**src/rtl/vram_arb_pkg.sv**
```systemverilog
// vram_arb_pkg -- shared types for the VRAM arbiter.
//   cpu_state_e : CPU handshake FSM states (IDLE, ACK).
//   gnt_src_e   : which requester owns the memory port in the current cycle.
package vram_arb_pkg;

  typedef enum logic {
    IDLE = 1'b0,
    ACK  = 1'b1
  } cpu_state_e;

  typedef enum logic [1:0] {
    GNT_NONE  = 2'd0,
    GNT_VGA   = 2'd1,
    GNT_DRAIN = 2'd2,
    GNT_CPU   = 2'd3
  } gnt_src_e;

endpackage

```
**src/rtl/vram_wbuf.sv**
```systemverilog
// vram_wbuf -- one-entry posted write buffer for the VRAM arbiter.
// Only instantiated when VRAM_ARBITER_WBUF_EN is defined.
// Ports:
//   clk, reset        : clock, synchronous active-high reset (clears valid)
//   i_load            : capture i_addr/i_data, mark entry valid
//   i_drain           : entry written to memory this cycle, mark empty
//   i_addr, i_data    : CPU write address / data to capture
//   o_valid           : entry holds an undrained write
//   o_addr, o_data    : buffered write address / data
module vram_wbuf #(
  parameter int AW = 12,
  parameter int DW = 32
) (
  input  logic          clk,
  input  logic          reset,
  input  logic          i_load,
  input  logic          i_drain,
  input  logic [AW-1:0] i_addr,
  input  logic [DW-1:0] i_data,
  output logic          o_valid,
  output logic [AW-1:0] o_addr,
  output logic [DW-1:0] o_data
);

  logic          r_vld_p1;
  logic [AW-1:0] r_addr_p1;
  logic [DW-1:0] r_data_p1;

  // Load only happens while empty, so load and drain never coincide.
  always_ff @(posedge clk) begin
    if (reset) begin
      r_vld_p1 <= 1'b0;
    end else if (i_load) begin
      r_vld_p1 <= 1'b1;
    end else if (i_drain) begin
      r_vld_p1 <= 1'b0;
    end
  end

  // Payload is qualified by r_vld_p1, so it carries no reset.
  always_ff @(posedge clk) begin
    if (i_load) begin
      r_addr_p1 <= i_addr;
      r_data_p1 <= i_data;
    end
  end

  assign o_valid = r_vld_p1;
  assign o_addr  = r_addr_p1;
  assign o_data  = r_data_p1;

endmodule

```
**src/rtl/vram_arbiter.sv**
```systemverilog
// vram_arbiter -- single-port screen-memory arbiter between VGA fetch and CPU.
// One memory operation per cycle, fixed priority VGA > buffer drain > CPU.
// Optional feature: define VRAM_ARBITER_WBUF_EN to add a one-entry posted
// write buffer (vram_wbuf); without it CPU writes go straight to memory.
// Ports:
//   clk, reset                    : clock, synchronous active-high reset
//   vga_req, vga_addr             : one-cycle VGA read request
//   vga_valid, vga_rdata          : VGA read data, one cycle after vga_req
//   cpu_req/we/addr/wdata         : CPU request, held until cpu_ack
//   cpu_ack, cpu_rdata            : one-cycle completion pulse, read data
//   mem_addr/mem_we/mem_wdata     : memory command (combinational grant)
//   mem_rdata                     : memory read data, 1-cycle latency
module vram_arbiter
  import vram_arb_pkg::*;
#(
  parameter int AW = 12,
  parameter int DW = 32
) (
  input  logic          clk,
  input  logic          reset,
  input  logic          vga_req,
  input  logic [AW-1:0] vga_addr,
  output logic          vga_valid,
  output logic [DW-1:0] vga_rdata,
  input  logic          cpu_req,
  input  logic          cpu_we,
  input  logic [AW-1:0] cpu_addr,
  input  logic [DW-1:0] cpu_wdata,
  output logic          cpu_ack,
  output logic [DW-1:0] cpu_rdata,
  output logic [AW-1:0] mem_addr,
  output logic          mem_we,
  output logic [DW-1:0] mem_wdata,
  input  logic [DW-1:0] mem_rdata
);

  gnt_src_e      w_gnt;
  cpu_state_e    r_state;
  logic          r_vga_vld_p1;
  logic          r_cpu_ack_p1;
  logic          r_cpu_rd_p1;
  logic          w_buf_valid;
  logic [AW-1:0] w_buf_addr;
  logic [DW-1:0] w_buf_data;
  logic          w_buf_load;
  logic          w_cpu_go;

`ifdef VRAM_ARBITER_WBUF_EN
  // A CPU write is posted into the empty buffer without touching memory,
  // so VGA traffic cannot delay its acknowledge.
  assign w_buf_load = !reset && (r_state == IDLE) && cpu_req && cpu_we && !w_buf_valid;

  vram_wbuf #(
    .AW(AW),
    .DW(DW)
  ) u_wbuf (
    .clk     (clk),
    .reset   (reset),
    .i_load  (w_buf_load),
    .i_drain (w_gnt == GNT_DRAIN),
    .i_addr  (cpu_addr),
    .i_data  (cpu_wdata),
    .o_valid (w_buf_valid),
    .o_addr  (w_buf_addr),
    .o_data  (w_buf_data)
  );
`else
  assign w_buf_load  = 1'b0;
  assign w_buf_valid = 1'b0;
  assign w_buf_addr  = '0;
  assign w_buf_data  = '0;
`endif

  // Stage 0: grant decision for the current cycle.
  // A full buffer blocks CPU reads (read-after-write ordering) and CPU
  // writes (no room) simply by outranking the CPU.
  always_comb begin
    w_gnt = GNT_NONE;
    if (!reset) begin
      if (vga_req) begin
        w_gnt = GNT_VGA;
      end else if (w_buf_valid) begin
        w_gnt = GNT_DRAIN;
      end else if ((r_state == IDLE) && cpu_req && !w_buf_load) begin
        w_gnt = GNT_CPU;
      end
    end
  end

  assign w_cpu_go = (w_gnt == GNT_CPU) || w_buf_load;

  always_comb begin
    mem_addr  = '0;
    mem_we    = 1'b0;
    mem_wdata = '0;
    case (w_gnt)
      GNT_VGA: begin
        mem_addr = vga_addr;
      end
      GNT_DRAIN: begin
        mem_addr  = w_buf_addr;
        mem_we    = 1'b1;
        mem_wdata = w_buf_data;
      end
      GNT_CPU: begin
        mem_addr  = cpu_addr;
        mem_we    = cpu_we;
        mem_wdata = cpu_wdata;
      end
      default: begin
        mem_addr  = '0;
        mem_we    = 1'b0;
        mem_wdata = '0;
      end
    endcase
  end

  // Stage 1: registered completion flags, aligned with mem_rdata.
  always_ff @(posedge clk) begin
    if (reset) begin
      r_state      <= IDLE;
      r_cpu_ack_p1 <= 1'b0;
      r_cpu_rd_p1  <= 1'b0;
      r_vga_vld_p1 <= 1'b0;
    end else begin
      r_vga_vld_p1 <= (w_gnt == GNT_VGA);
      case (r_state)
        IDLE: begin
          if (w_cpu_go) begin
            r_state      <= ACK;
            r_cpu_ack_p1 <= 1'b1;
            r_cpu_rd_p1  <= !cpu_we;
          end else begin
            r_cpu_ack_p1 <= 1'b0;
          end
        end
        ACK: begin
          // cpu_req may still be high here; the next grant waits for IDLE.
          r_state      <= IDLE;
          r_cpu_ack_p1 <= 1'b0;
        end
        default: begin
          r_state      <= IDLE;
          r_cpu_ack_p1 <= 1'b0;
        end
      endcase
    end
  end

  // Reset masks the pulses immediately so an in-flight op is aborted unacked.
  assign vga_valid = r_vga_vld_p1 && !reset;
  assign vga_rdata = vga_valid ? mem_rdata : '0;
  assign cpu_ack   = r_cpu_ack_p1 && !reset;
  assign cpu_rdata = (cpu_ack && r_cpu_rd_p1) ? mem_rdata : '0;

endmodule

```
**config.mk**
```make
export PLATFORM = ihp-sg13g2
export DESIGN_NAME = vram_arbiter
export DESIGN_NICKNAME = d
export VERILOG_FILES = /design/src/rtl/vram_arb_pkg.sv /design/src/rtl/vram_wbuf.sv /design/src/rtl/vram_arbiter.sv
export SDC_FILE = /design/constraint.sdc
export NUM_CORES = 1
export LEC_CHECK = 0
export BUFFER_PORTS_ARGS = -buffer_cell sg13g2_buf_4
export CORE_UTILIZATION = 25
export DETAILED_ROUTE_END_ITERATION = 8
export PLACE_DENSITY_LB_ADDON = 0.12
export SLEW_MARGIN = 5
export SYNTH_ARGS = -nofsm -noshare
export SYNTH_HDL_FRONTEND = slang
export SYNTH_HIERARCHICAL = 1
export SYNTH_SLANG_ARGS = --single-unit
```
**constraint.sdc**
```tcl
create_clock -name clk -period 0.95 [get_ports clk]
set_input_delay 0.095 -clock clk [delete_from_list [all_inputs] [get_ports clk]]
set_output_delay 0.095 -clock clk [all_outputs]
set_load 0.01 [all_outputs]
```
Word-level counts from Yosys, hierarchy flattened
Index checks and enable logic that the tools add are counted.
Operators by class
  eq/ne operators: 3
  muxes and demuxes: 10
  bitwise operators: 1
  reductions and logical operators: 7
Operators with widths (number)
  32-bit 2-to-1 mux: 3
  12-bit one-hot mux with 2 select lines: 1
  2-bit 2-to-1 mux: 3
  2-bit == test (second input constant): 2
  1-bit logical AND: 4
  1-bit one-hot mux with 2 select lines: 2
  2-bit by 1-bit == test with 1-bit output (second input constant): 1
  1-bit logical NOT: 2
  2-bit AND reduction: 1
  1-bit 2-to-1 mux: 1
  1-bit NOT: 1
Word-level totals
  bits in registers: 3
  input bits: 93
  logic and storage cells: 24

Logic depth before layout (Yosys ltp)
Gate-level depths: netlist (run 1).
  depth after elaboration: 8
  mapped depth: 6

Worst setup path before layout (run 1)
Ideal clock, no wire load.
  path type: register to output
  start: register r_cpu_ack_p1 (netlist name)
  end: output port mem_wdata[10]
  arrival time: 0.637 ns
  setup slack: 0.218 ns
  cell stages (with the launch flop): 6
  path buffers: 2
  cell sequence: dfrbpq_1 nor2b_2 and2_1 buf_8 buf_8 and2_1
RTL lines
  end: declaration: line vram_arbiter.sv:33  | output logic [DW-1:0] mem_wdata,

==> out/results.tsv, run 1 <==
stage	metric	value	unit
floorplanning	Die X	122	um
worst_setup_path	crit path DAT	900	ps
worst_setup_path	Crit path required time	850	ps
clock_tree	CTS tree	built	
grt	first-pass GRT wire length	15100	um
sta	slew margin rel.	92.6	%
sta	Worst Tran Pin Value	186	ps
cells_and_area	Final Net Count	523	
grt	pin count of the biggest net entering global routing	9	
detailed_routing	Detailed Routing Iterations Pass 1	4	
synth	Mapped Cells	204	
cells_and_area	fillers	322	
floorplanning	core area	7190	um^2
floorplanning	Top Ports	204	
job	Max-cap violations	0	
detailed_routing	Routed WL	11500	um
synth	Post-Syn Area per Cell	9.24	um^2
sta	Final Hold Slack	93.2	ps
clock_tree	H-Tree Depth	1	
floorplanning	# rows	22	
detailed_routing	via count	2045	
cells_and_area	leading cell types in the layout, fill and taps excluded	183 x buf_4, 34 x nor3_1, 33 x inv_1, 33 x buf_8, 30 x and2_1	
cells_and_area	commonest non-fill, non-tap cell in the layout	buf_4	
sta	Worst Clk Skew	1.14	ps
worst_setup_path	Crit Path Category	register to output port	
floorplanning	Die H	122	um
detailed_routing	post-route ant nets	0	
pwr	Pleak	175	nW
synth	leading area contributor after synthesis	nor3_1	
grt	initial antenna violation count	0	
cells_and_area	layout cell share with drive strength beyond 1	61.8	%
clock_tree	TritonCTS Buffers	3	
sta	final setup violating endpoints	40	
worst_setup_path	Startpoint Class	register	
status	outcome	complete, but fails checks	
worst_setup_path	crit end category	output port	
placed_design	I/O Buffers	203	
worst_setup_path	Crit Path Max Fanout	8	
synth	synth warn	3	
worst_hold_path	min-delay worst type	input pin to register	
synth	Synth top area share	29.8	%
clock_tree	hold buffers post-CTS	0	
detailed_routing	DRC viols	0	
synth	Synth Cell Area	1890	um^2
cells_and_area	Final Core Density	78.3	%
sta	RSZ-0062 raised after global routing	yes	
sta	Final period util	105	%
sta	count of final hold-check violations	0	
status	violated checks	setup timing	
clock_tree	root buffer cell	buf_4	
floorplanning	DIE AREA	14800	um^2
pwr	Pwr per Cell Area	175	nW/um^2
synth	Netlist cell types	15	
sta	max-fanout violation count	0	
synth	sequential fraction of the synthesis area	7.80	%
grt	GR Overflow Total	0	
sta	max frequency	1000	MHz
detailed_routing	drt wl/cell	26.9	um
clock_tree	later-pin clock latency in the skew report	160	ps
clock_tree	clk sink count	3	
placed_design	routability cong.	0.582	
floorplanning	Starting Density	26.2	%
synth	Area contributors post-synth	nor3_1 30%, and2_1 17%, inv_1 9.5%, nor2b_1 8.2%, dfrbpq_1 7.8%	
synth	#FFs+latches synth	3	
grt	vias in the first global route	2032	
clock_tree	clk buf depth	2	
cells_and_area	Layout area overhead	198	%
pwr	Tot Pwr	0.983	mW
cells_and_area	antenna cells	0	
floorplanning	Tapcells	0	
clock_tree	clk slew on worst S/H paths	30	ps
pwr	peak supply drop	3.25	mV
grt	GRT Overall Usage	9.36	%
detailed_routing	DR vias/cell	4.77	
detailed_routing	initial DRC count	92	
sta	final setup margin	-47.6	ps
sta	Final min period	998	ps
placed_design	dpl hpwl	9630	um
sta	Slew Viols, Final	0	
## registers in the layout (all words and copies together) (netlist names)
name          cells
r_cpu_ack_p1      1
r_cpu_rd_p1       1
r_vga_vld_p1      1
## worst max-delay path, stage by stage (launching register included)
cell and delay [ps]:
dfrbpq_2 190, nor2b_2 70, and2_2 180, buf_8 110, and2_1 110, buf_8 80
## synth_stat cells, drive strengths merged
master  number
and2        35
inv         33
nor2b       18
nor2        14
nor3        62
dfrbpq       3
nand2b       1
a22oi       12
tiehi        1
a221oi       1
buf         23
nand2        1
## worst paths after layout
check / start / to / slack [ps] / depth (start not counted)
worst max-delay path: r_cpu_ack_p1 / mem_wdata[26] / -50 / 5
worst min-delay path: reset / r_vga_vld_p1 / 90 / 2
worst max register to register: r_cpu_ack_p1 / r_cpu_rd_p1 / 110 / 5
worst min register to register: r_cpu_rd_p1 / r_cpu_rd_p1 / 340 / 2
## power by group
group          total, mW  switching [mW]  internal [mW]
combinational      0.633           0.234          0.399
sequential         0.183         0.00322          0.180
clock              0.167          0.0495          0.118
total              0.983           0.286          0.697
## what timing repair did
action                     4_1_cts  5_1_grt
pin swaps                       23       15
setup endpoints to repair       71       98
resized for setup               56       35
setup buffers                    4        1
cloned                           0        0
## final cells by class
class | instances | area (um^2) | area share (%)
Timing Repair Buffer | 242 | 3690 | 65.7
Clock buffer | 3 | 43.5 | 0.774
Sequential cell | 3 | 151 | 2.68
Clock inverter | 1 | 5.44 | 0.0968
Inverter | 33 | 181 | 3.23
Multi-Input combinational cell | 144 | 1530 | 27.1
Tie cell | 3 | 21.8 | 0.387
## cells by family after synthesis
group / after synthesis / share of synthesized area, %
buffers and inverters: 56 / 22.3
AND/OR/NAND/NOR: 131 / 61.8
AO/OA/AOI/OAI: 13 / 7.68
flip-flops: 3 / 7.80
other: 1 / 0.385
## layer usage
metal	wire, um	share of wire [%]	vias to the layer above	track usage (%)
Metal4	84	0.73	0	0
Metal2	6710	58	923	24.0
Metal5	0	0	-	0
Metal3	4740	41	18	14.5
Metal1	-	-	1104	-
## stage by stage
| stage | setup WS, ps | area (um^2) | setup TNS [ps] | std cells |
|---|---|---|---|---|
| after floorplan | 218 | 1900 | 0 | 206 |
| after global placement | 43.4 | 4880 | 0 | 421 |
| after detailed placement | 40.0 | 4880 | 0 | 421 |
| after CTS | -60.0 | 5410 | -1610 | 429 |
| after global routing | -104 | 5620 | -4300 | 429 |
| final | -47.6 | 5620 | -1060 | 429 |
No activity file was read; power rests on OpenSTA's default activity.
==> run 2, diff against run 1 <==
--- a/config.mk
+++ b/config.mk
@@ -5,7 +5,7 @@
 export SDC_FILE = /design/constraint.sdc
 export NUM_CORES = 1
 export LEC_CHECK = 0
-export BUFFER_PORTS_ARGS = -buffer_cell sg13g2_buf_4
+export BUFFER_PORTS_ARGS = -buffer_cell sg13g2_buf_2
 export CORE_UTILIZATION = 25
 export DETAILED_ROUTE_END_ITERATION = 8
 export PLACE_DENSITY_LB_ADDON = 0.12
==> run 2 against run 1 <==
  * The run still ends with setup timing unresolved
  * Sequential share of layout area grew 0.95 points
  * Sequential cell count is the same
  * Sequential power is essentially flat
  * Critical path type unchanged
  * Worst hold slack gained 97 ps
  * Clock-buffer cell count is the same
  * Worst setup slack gained 34 ps
==> out/results.tsv, run 2 (synthesized netlist as in run 1, its figures left out) <==
stage	metric	value	unit	change
placed_design	routability cong.	0.584		+0.41%
clock_tree	later-pin clock latency in the skew report	150	ps	about the same
detailed_routing	Metal4 routed WL	20	um	-76%
sta	count of final hold-check violations	0		unchanged
floorplanning	core area	7190	um^2	unchanged
grt	first-pass GRT wire length	12900	um	-15%
detailed_routing	Routed WL	9740	um	-16%
sta	Final min period	963	ps	-34.1 ps
clock_tree	CTS tree	built		
sta	Slew Viols, Final	0		unchanged
placed_design	dpl hpwl	8680	um	-9.9%
worst_setup_path	Startpoint Class	register		
detailed_routing	DR vias/cell	4.51		-5.4%
clock_tree	root buffer cell	buf_4		
detailed_routing	via count	1949		-4.7%
worst_setup_path	Crit path required time	850	ps	about the same
clock_tree	clk sink count	3		unchanged
cells_and_area	Register Area	149	um^2	-1.2%
cells_and_area	layout cell share with drive strength beyond 1	54.4	%	-7.4 points
pwr	switching power total	0.248	mW	-13%
clock_tree	H-Tree Depth	1		unchanged
status	violated checks	setup timing		
worst_setup_path	Crit Reg-Reg Endpoint	r_cpu_rd_p1		
placed_design	I/O Buffers	203		unchanged
detailed_routing	wire length on Metal2	5350	um	-20%
detailed_routing	routed wl Metal3	4370	um	-7.7%
cells_and_area	Layout area overhead	118	%	
sta	Final period util	101	%	-3.6 points
pwr	cell-internal power	0.550	mW	-21%
cells_and_area	footprint of the multi-input gates	1350	um^2	-11%
detailed_routing	Detailed Routing Iterations Pass 1	4		unchanged
sta	slew margin rel.	93.4	%	+0.80 points
cells_and_area	antenna cells	0		unchanged
pwr	Tot Pwr	0.798	mW	-19%
sta	max-fanout violation count	0		unchanged
cells_and_area	Final Net Count	526		+0.57%
cells_and_area	leading cell types in the layout, fill and taps excluded	211 x buf_2, 57 x nor3_1, 34 x and2_1, 33 x inv_1, 23 x buf_1		
cells_and_area	fillers	454		+41%
clock_tree	hold buffers post-CTS	0		unchanged
sta	Worst Clk Skew	0.00984	ps	-1.13 ps
worst_hold_path	hold path cells	3		+1
grt	GR Util Metal3	13.1	%	-1.5 points
worst_setup_path	R2R setup slack	140	ps	+30 ps
worst_setup_path	Reg2Reg Depth	6		+1
cells_and_area	final instance area	4100	um^2	-27%
worst_setup_path	crit end category	output port		
pwr	Sw Share	31.0	%	+1.9 points
cells_and_area	Final Core Density	57.1	%	-21 points
worst_setup_path	CP max-delay cell	dfrbpq_2		
floorplanning	Die H	122	um	unchanged
worst_setup_path	Crit Path Max Fanout	5		-3
clock_tree	TritonCTS Buffers	3		unchanged
pwr	Pwr per Cell Area	195	nW/um^2	+11%
floorplanning	# rows	22		unchanged
detailed_routing	drt wl/cell	22.5	um	-16%
worst_setup_path	critical path's largest stage delay	190	ps	about the same
worst_hold_path	min-delay worst type	input pin to register		
clock_tree	clk buf depth	2		unchanged
floorplanning	Tapcells	0		unchanged
grt	initial antenna violation count	0		unchanged
detailed_routing	post-route ant nets	0		unchanged
worst_setup_path	crit path DAT	870	ps	-30 ps
worst_setup_path	most used cell, CP	buf_2		
grt	GRT Overall Usage	7.83	%	-1.5 points
worst_setup_path	Crit Path Category	register to output port		
placed_design	Post-DP Area	3820	um^2	-22%
sta	final setup margin	-13.4	ps	+34.1 ps
pwr	peak supply drop	5.56	mV	+71%
sta	max frequency	1040	MHz	+3.5%
worst_setup_path	sequence of cells on the critical path	nor2b_2, buf_2, buf_8, buf_2, a22oi_1, nor2_1, buf_2		
grt	GRT Max-Usage Layer	Metal2		
grt	GR Util Metal2	18.9	%	-5.1 points
floorplanning	Top Ports	204		unchanged
floorplanning	Starting Density	26.2	%	unchanged
pwr	sequential power share	22.8	%	+4.2 points
grt	Metal4 usage	0	%	unchanged
clock_tree	clk slew on worst S/H paths	30	ps	about the same
grt	GR Overflow Total	0		unchanged
sta	Worst Tran Pin Value	165	ps	-20.1 ps
pwr	Pleak	222	nW	+27%
floorplanning	Die X	122	um	unchanged
detailed_routing	initial DRC count	99		+7.6%
grt	vias in the first global route	1925		-5.3%
floorplanning	DIE AREA	14800	um^2	unchanged
cells_and_area	Top Registers	r_cpu_ack_p1: 1 flops, r_cpu_rd_p1: 1 flops, r_vga_vld_p1: 1 flops		
detailed_routing	DRC viols	0		unchanged
sta	RSZ-0062 raised after global routing	yes		
placed_design	Place WS	52.2	ps	+12.2 ps
pwr	Comb pwr share	56.8	%	-7.6 points
worst_hold_path	Hold Path End	r_cpu_rd_p1		
worst_hold_path	worst hold path startpoint	cpu_we		
worst_setup_path	reg-to-reg startpoint	r_cpu_ack_p1		
sta	final setup violating endpoints	19		-53%
status	outcome	complete, but fails checks		
job	Max-cap violations	0		unchanged
pwr	Clk pwr share	20.4	%	+3.4 points
cells_and_area	commonest non-fill, non-tap cell in the layout	buf_2		
grt	pin count of the biggest net entering global routing	9		unchanged
## run 2: changes by cell type in the layout (fill, tap and decap cells not counted), sizes merged
cell	previous run	this run
buf	245	248
## run 2: per-stage QoR
stage	hold slack, ps	TNS (ps)	cells
6_report	191	-99.1	432
5_1_grt	222	-2310	432
4_1_cts	189	-261	426
3_5_place_dp	297	0	421
3_3_place_gp	299	0	421
2_1_floorplan	261	0	206
## run 2: worst max-delay path by stage
stage	from	slack [ps]	end
after floorplan	r_cpu_ack_p1	220	mem_wdata[10]
after global placement	r_cpu_ack_p1	80	cpu_rdata[13]
after detailed placement	reset	50	mem_wdata[0]
after CTS	r_cpu_ack_p1	-20	mem_wdata[12]
after global routing	r_cpu_ack_p1	-70	mem_addr[4]
final	r_cpu_ack_p1	-10	mem_addr[9]
## run 2: critical path, delay by kind of cell (launching register included)
family / cells / cell delay (ps)
AO/OA/AOI/OAI: 1 / 60
buffers and inverters: 4 / 340
flip-flops: 1 / 190
AND/OR/NAND/NOR: 2 / 120
## run 2: final cells by class
type / count / share of cell area, %
Inverter: 33 / 4.42
Clock inverter: 1 / 0.133
Tie cell: 3 / 0.531
Sequential cell: 3 / 3.63
Timing Repair Buffer: 245 / 57.3
Clock buffer: 3 / 1.06
Multi-Input combinational cell: 144 / 33.0
## run 2: power by group through the flow
stage | clock [mW] | sequential, mW | combinational (mW)
final | 0.163 | 0.182 | 0.453
after detailed placement | 0 | 0.182 | 0.418
after CTS | 0.165 | 0.182 | 0.426
after floorplan | 0 | 0.181 | 0.188
after global placement | 0 | 0.182 | 0.414
after global routing | 0.178 | 0.182 | 0.493
## run 2: routing by layer
metal / share of wire [%] / up-vias
Metal2: 55 / 834
Metal3: 45 / 11
Metal1: - / 1104
Metal5: 0 / -
Metal4: 0.21 / 0
## run 2: what timing repair did
action / CTS / global route
setup buffers: 1 / 6
endpoints found under the setup margin: 67 / 92
resized for setup: 7 / 21
pin swaps: 7 / 14
==> run 3, diff against run 2 <==
--- a/config.mk
+++ b/config.mk
@@ -5,6 +5,7 @@
 export SDC_FILE = /design/constraint.sdc
 export NUM_CORES = 1
 export LEC_CHECK = 0
+export ABC_AREA = 1
 export BUFFER_PORTS_ARGS = -buffer_cell sg13g2_buf_2
 export CORE_UTILIZATION = 25
 export DETAILED_ROUTE_END_ITERATION = 8
==> run 3 against run 2 <==
  * The run still ends with setup timing unresolved
  * Worst hold slack lost 12 ps
  * Die area fell by 1.2%
  * Clock-buffer cell count did not move
  * Core utilization rose by 0.72 points
  * Critical path depth is 1 lower
  * Clock power about the same
  * Critical endpoint is now mem_addr[4]
  * Largest power group unchanged
==> out/results.tsv, run 3 <==
stage	metric	value	unit	change
sta	RSZ-0062 raised after global routing	yes		
floorplanning	Tapcells	0		unchanged
sta	count of final hold-check violations	0		unchanged
sta	max-fanout violation count	0		unchanged
cells_and_area	footprint of the multi-input gates	1200	um^2	-12%
floorplanning	Die X	121	um	-0.62%
pwr	Pleak	224	nW	+0.51%
grt	first-pass GRT wire length	12000	um	-7.5%
placed_design	I/O Buffers	203		unchanged
worst_setup_path	Crit Path Category	register to output port		
detailed_routing	Detailed Routing Iterations Pass 1	4		unchanged
cells_and_area	fillers	439		-3.3%
grt	GRT Overall Usage	7.60	%	-0.23 points
synth	ys flop type	dfrbpq_1		
synth	most common cell in the netlist	inv_1		
status	outcome	complete, but fails checks		
grt	initial antenna violation count	0		unchanged
cells_and_area	Top Registers	r_cpu_ack_p1: 1 flops, r_cpu_rd_p1: 1 flops, r_vga_vld_p1: 1 flops		
synth	Area contributors post-synth	nor2_2 19%, nor2b_1 17%, inv_1 14%, nor2_1 13%, buf_8 10%		
cells_and_area	antenna cells	0		unchanged
detailed_routing	via count	1750		-10%
clock_tree	clk slew on worst S/H paths	30	ps	about the same
synth	Synth top area share	18.8	%	-11 points
job	Max-cap violations	0		unchanged
worst_setup_path	R2R setup slack	210	ps	+70 ps
synth	most common library cells after synthesis	49 x inv_1, 34 x nor2_1, 34 x nor2b_1		
floorplanning	Starting Density	26.1	%	-0.16 points
synth	synth warn	3		unchanged
cells_and_area	post-route insts no fill	427		-1.2%
synth	Mapped Cells	196		-3.9%
synth	sequential fraction of the synthesis area	7.93	%	+0.14 points
worst_setup_path	crit path DAT	870	ps	about the same
synth	#FFs+latches synth	3		unchanged
detailed_routing	DRC viols	0		unchanged
grt	pin count of the biggest net entering global routing	9		unchanged
floorplanning	# rows	22		unchanged
synth	leading area contributor after synthesis	nor2_2		
sta	slew margin rel.	94.6	%	+1.2 points
clock_tree	clk buf depth	2		unchanged
worst_setup_path	CP top delay family	buffers and inverters		
grt	GR Overflow Total	0		unchanged
floorplanning	Die H	121	um	-0.62%
worst_setup_path	Buf+Inv Stages, Crit Path	3		-1
detailed_routing	drt wl/cell	21.4	um	-5.0%
worst_setup_path	Crit Path Max Fanout	6		+1
sta	Worst Clk Skew	0.464	ps	+0.454 ps
worst_setup_path	critical path's largest stage delay	180	ps	about the same
floorplanning	Top Ports	204		unchanged
placed_design	routability cong.	0.611		+4.7%
synth	Synth Cell Area	1850	um^2	-1.7%
placed_design	Placed Cells	411		-2.4%
detailed_routing	post-route ant nets	0		unchanged
pwr	Pwr per Cell Area	183	nW/um^2	-6.1%
cells_and_area	Final Net Count	521		-0.95%
synth	Post-Syn Area per Cell	9.45	um^2	+2.3%
sta	Final period util	102	%	+0.30 points
cells_and_area	leading cell types in the layout, fill and taps excluded	205 x buf_2, 50 x inv_1, 34 x nor2_2, 32 x nor2_1, 29 x nor2b_1		
worst_hold_path	min-delay worst type	input pin to register		
cells_and_area	Layout area overhead	122	%	
worst_setup_path	Startpoint Class	register		
clock_tree	clk sink count	3		unchanged
worst_setup_path	Crit path required time	850	ps	about the same
pwr	peak supply drop	1.11	mV	-80%
sta	Final TNS setup	-132	ps	-33.0 ps
synth	Netlist cell types	15		unchanged
sta	Final min period	966	ps	+2.83 ps
placed_design	Place WS	72.6	ps	+20.4 ps
grt	vias in the first global route	1722		-11%
worst_setup_path	crit end category	output port		
floorplanning	core area	7110	um^2	-1.1%
sta	max frequency	1030	MHz	-0.29%
worst_setup_path	CP max-delay cell	dfrbpq_2		
worst_setup_path	sequence of cells on the critical path	nor2_2, nand2_2, buf_8, buf_16, o21ai_1, buf_2		
sta	Worst Tran Pin Value	136	ps	-29.2 ps
placed_design	dpl hpwl	8090	um	-6.7%
status	violated checks	setup timing		
clock_tree	later-pin clock latency in the skew report	150	ps	about the same
cells_and_area	Register Area	149	um^2	unchanged
sta	Final Hold Slack	179	ps	-11.9 ps
floorplanning	DIE AREA	14700	um^2	-1.2%
detailed_routing	Routed WL	9140	um	-6.1%
clock_tree	TritonCTS Buffers	3		unchanged
sta	final setup margin	-16.2	ps	-2.83 ps
clock_tree	CTS tree	built		
detailed_routing	initial DRC count	68		-31%
detailed_routing	DR vias/cell	4.10		-9.2%
clock_tree	H-Tree Depth	1		unchanged
clock_tree	root buffer cell	buf_4		
sta	Slew Viols, Final	0		unchanged
sta	final setup violating endpoints	25		+6
cells_and_area	commonest non-fill, non-tap cell in the layout	buf_2		
cells_and_area	layout cell share with drive strength beyond 1	63.0	%	+8.6 points
run 3: through the flow:
stage | cell area, um^2 | utilization (%) | total power, mW
floorplan | 1870 | - | 0.351
global placement | 3670 | 51.7 | 0.557
global route | 4110 | 57.8 | 0.802
detailed placement | 3670 | 51.7 | 0.561
finish | 4110 | 57.8 | 0.750
CTS | 3840 | 54.1 | 0.740
run 3: worst paths after layout:
check                endpoint  depth (start not counted)         start
setup reg to reg  r_cpu_rd_p1                          6  r_cpu_ack_p1
hold / removal    r_cpu_rd_p1                          4         reset
hold reg to reg   r_cpu_rd_p1                          2   r_cpu_rd_p1
setup / recovery  mem_addr[4]                          6  r_cpu_ack_p1
run 3: final cells by class:
class / instances / share of cell area (%)
Timing Repair Buffer: 237 / 59.0
Multi-Input combinational cell: 131 / 29.1
Inverter: 49 / 6.50
Sequential cell: 3 / 3.62
Clock buffer: 3 / 1.06
Tie cell: 3 / 0.530
Clock inverter: 1 / 0.133
run 3: worst reg2reg max path, stage delays in order (launching register included):
cell	delay (ps)
dfrbpq_2	180
nor2_2	60
nand2_2	90
buf_1	80
buf_1	70
nand2b_1	40
nor2b_1	90
run 3: cell families (layout without fill, tap and decap cells):
group	after synthesis	after routing	synth area share (%)
AND/OR/NAND/NOR	119	119	57.3
other	1	3	0.392
buffers and inverters	61	290	28.5
flip-flops	3	3	7.93
AO/OA/AOI/OAI	12	12	5.88
run 3: where the power goes:
| part | total [mW] | switching (mW) | internal, mW |
|---|---|---|---|
| sequential | 0.180 | 0.00196 | 0.178 |
| clock | 0.165 | 0.0474 | 0.118 |
| combinational | 0.405 | 0.168 | 0.237 |
| total | 0.750 | 0.218 | 0.532 |
run 3: what timing repair did:
action / CTS / global route
setup buffers: 7 / 5
pin swaps: 1 / 4
setup endpoints to repair: 62 / 90
hold buffers: 0 / 0
resized for setup: 12 / 25
run 3: layer usage:
layer	up-vias	wire length, um	track usage [%]
Metal5	-	0	0
Metal4	0	53	0
Metal2	736	5030	18.7
Metal1	1004	-	-
Metal3	10	4060	12.5
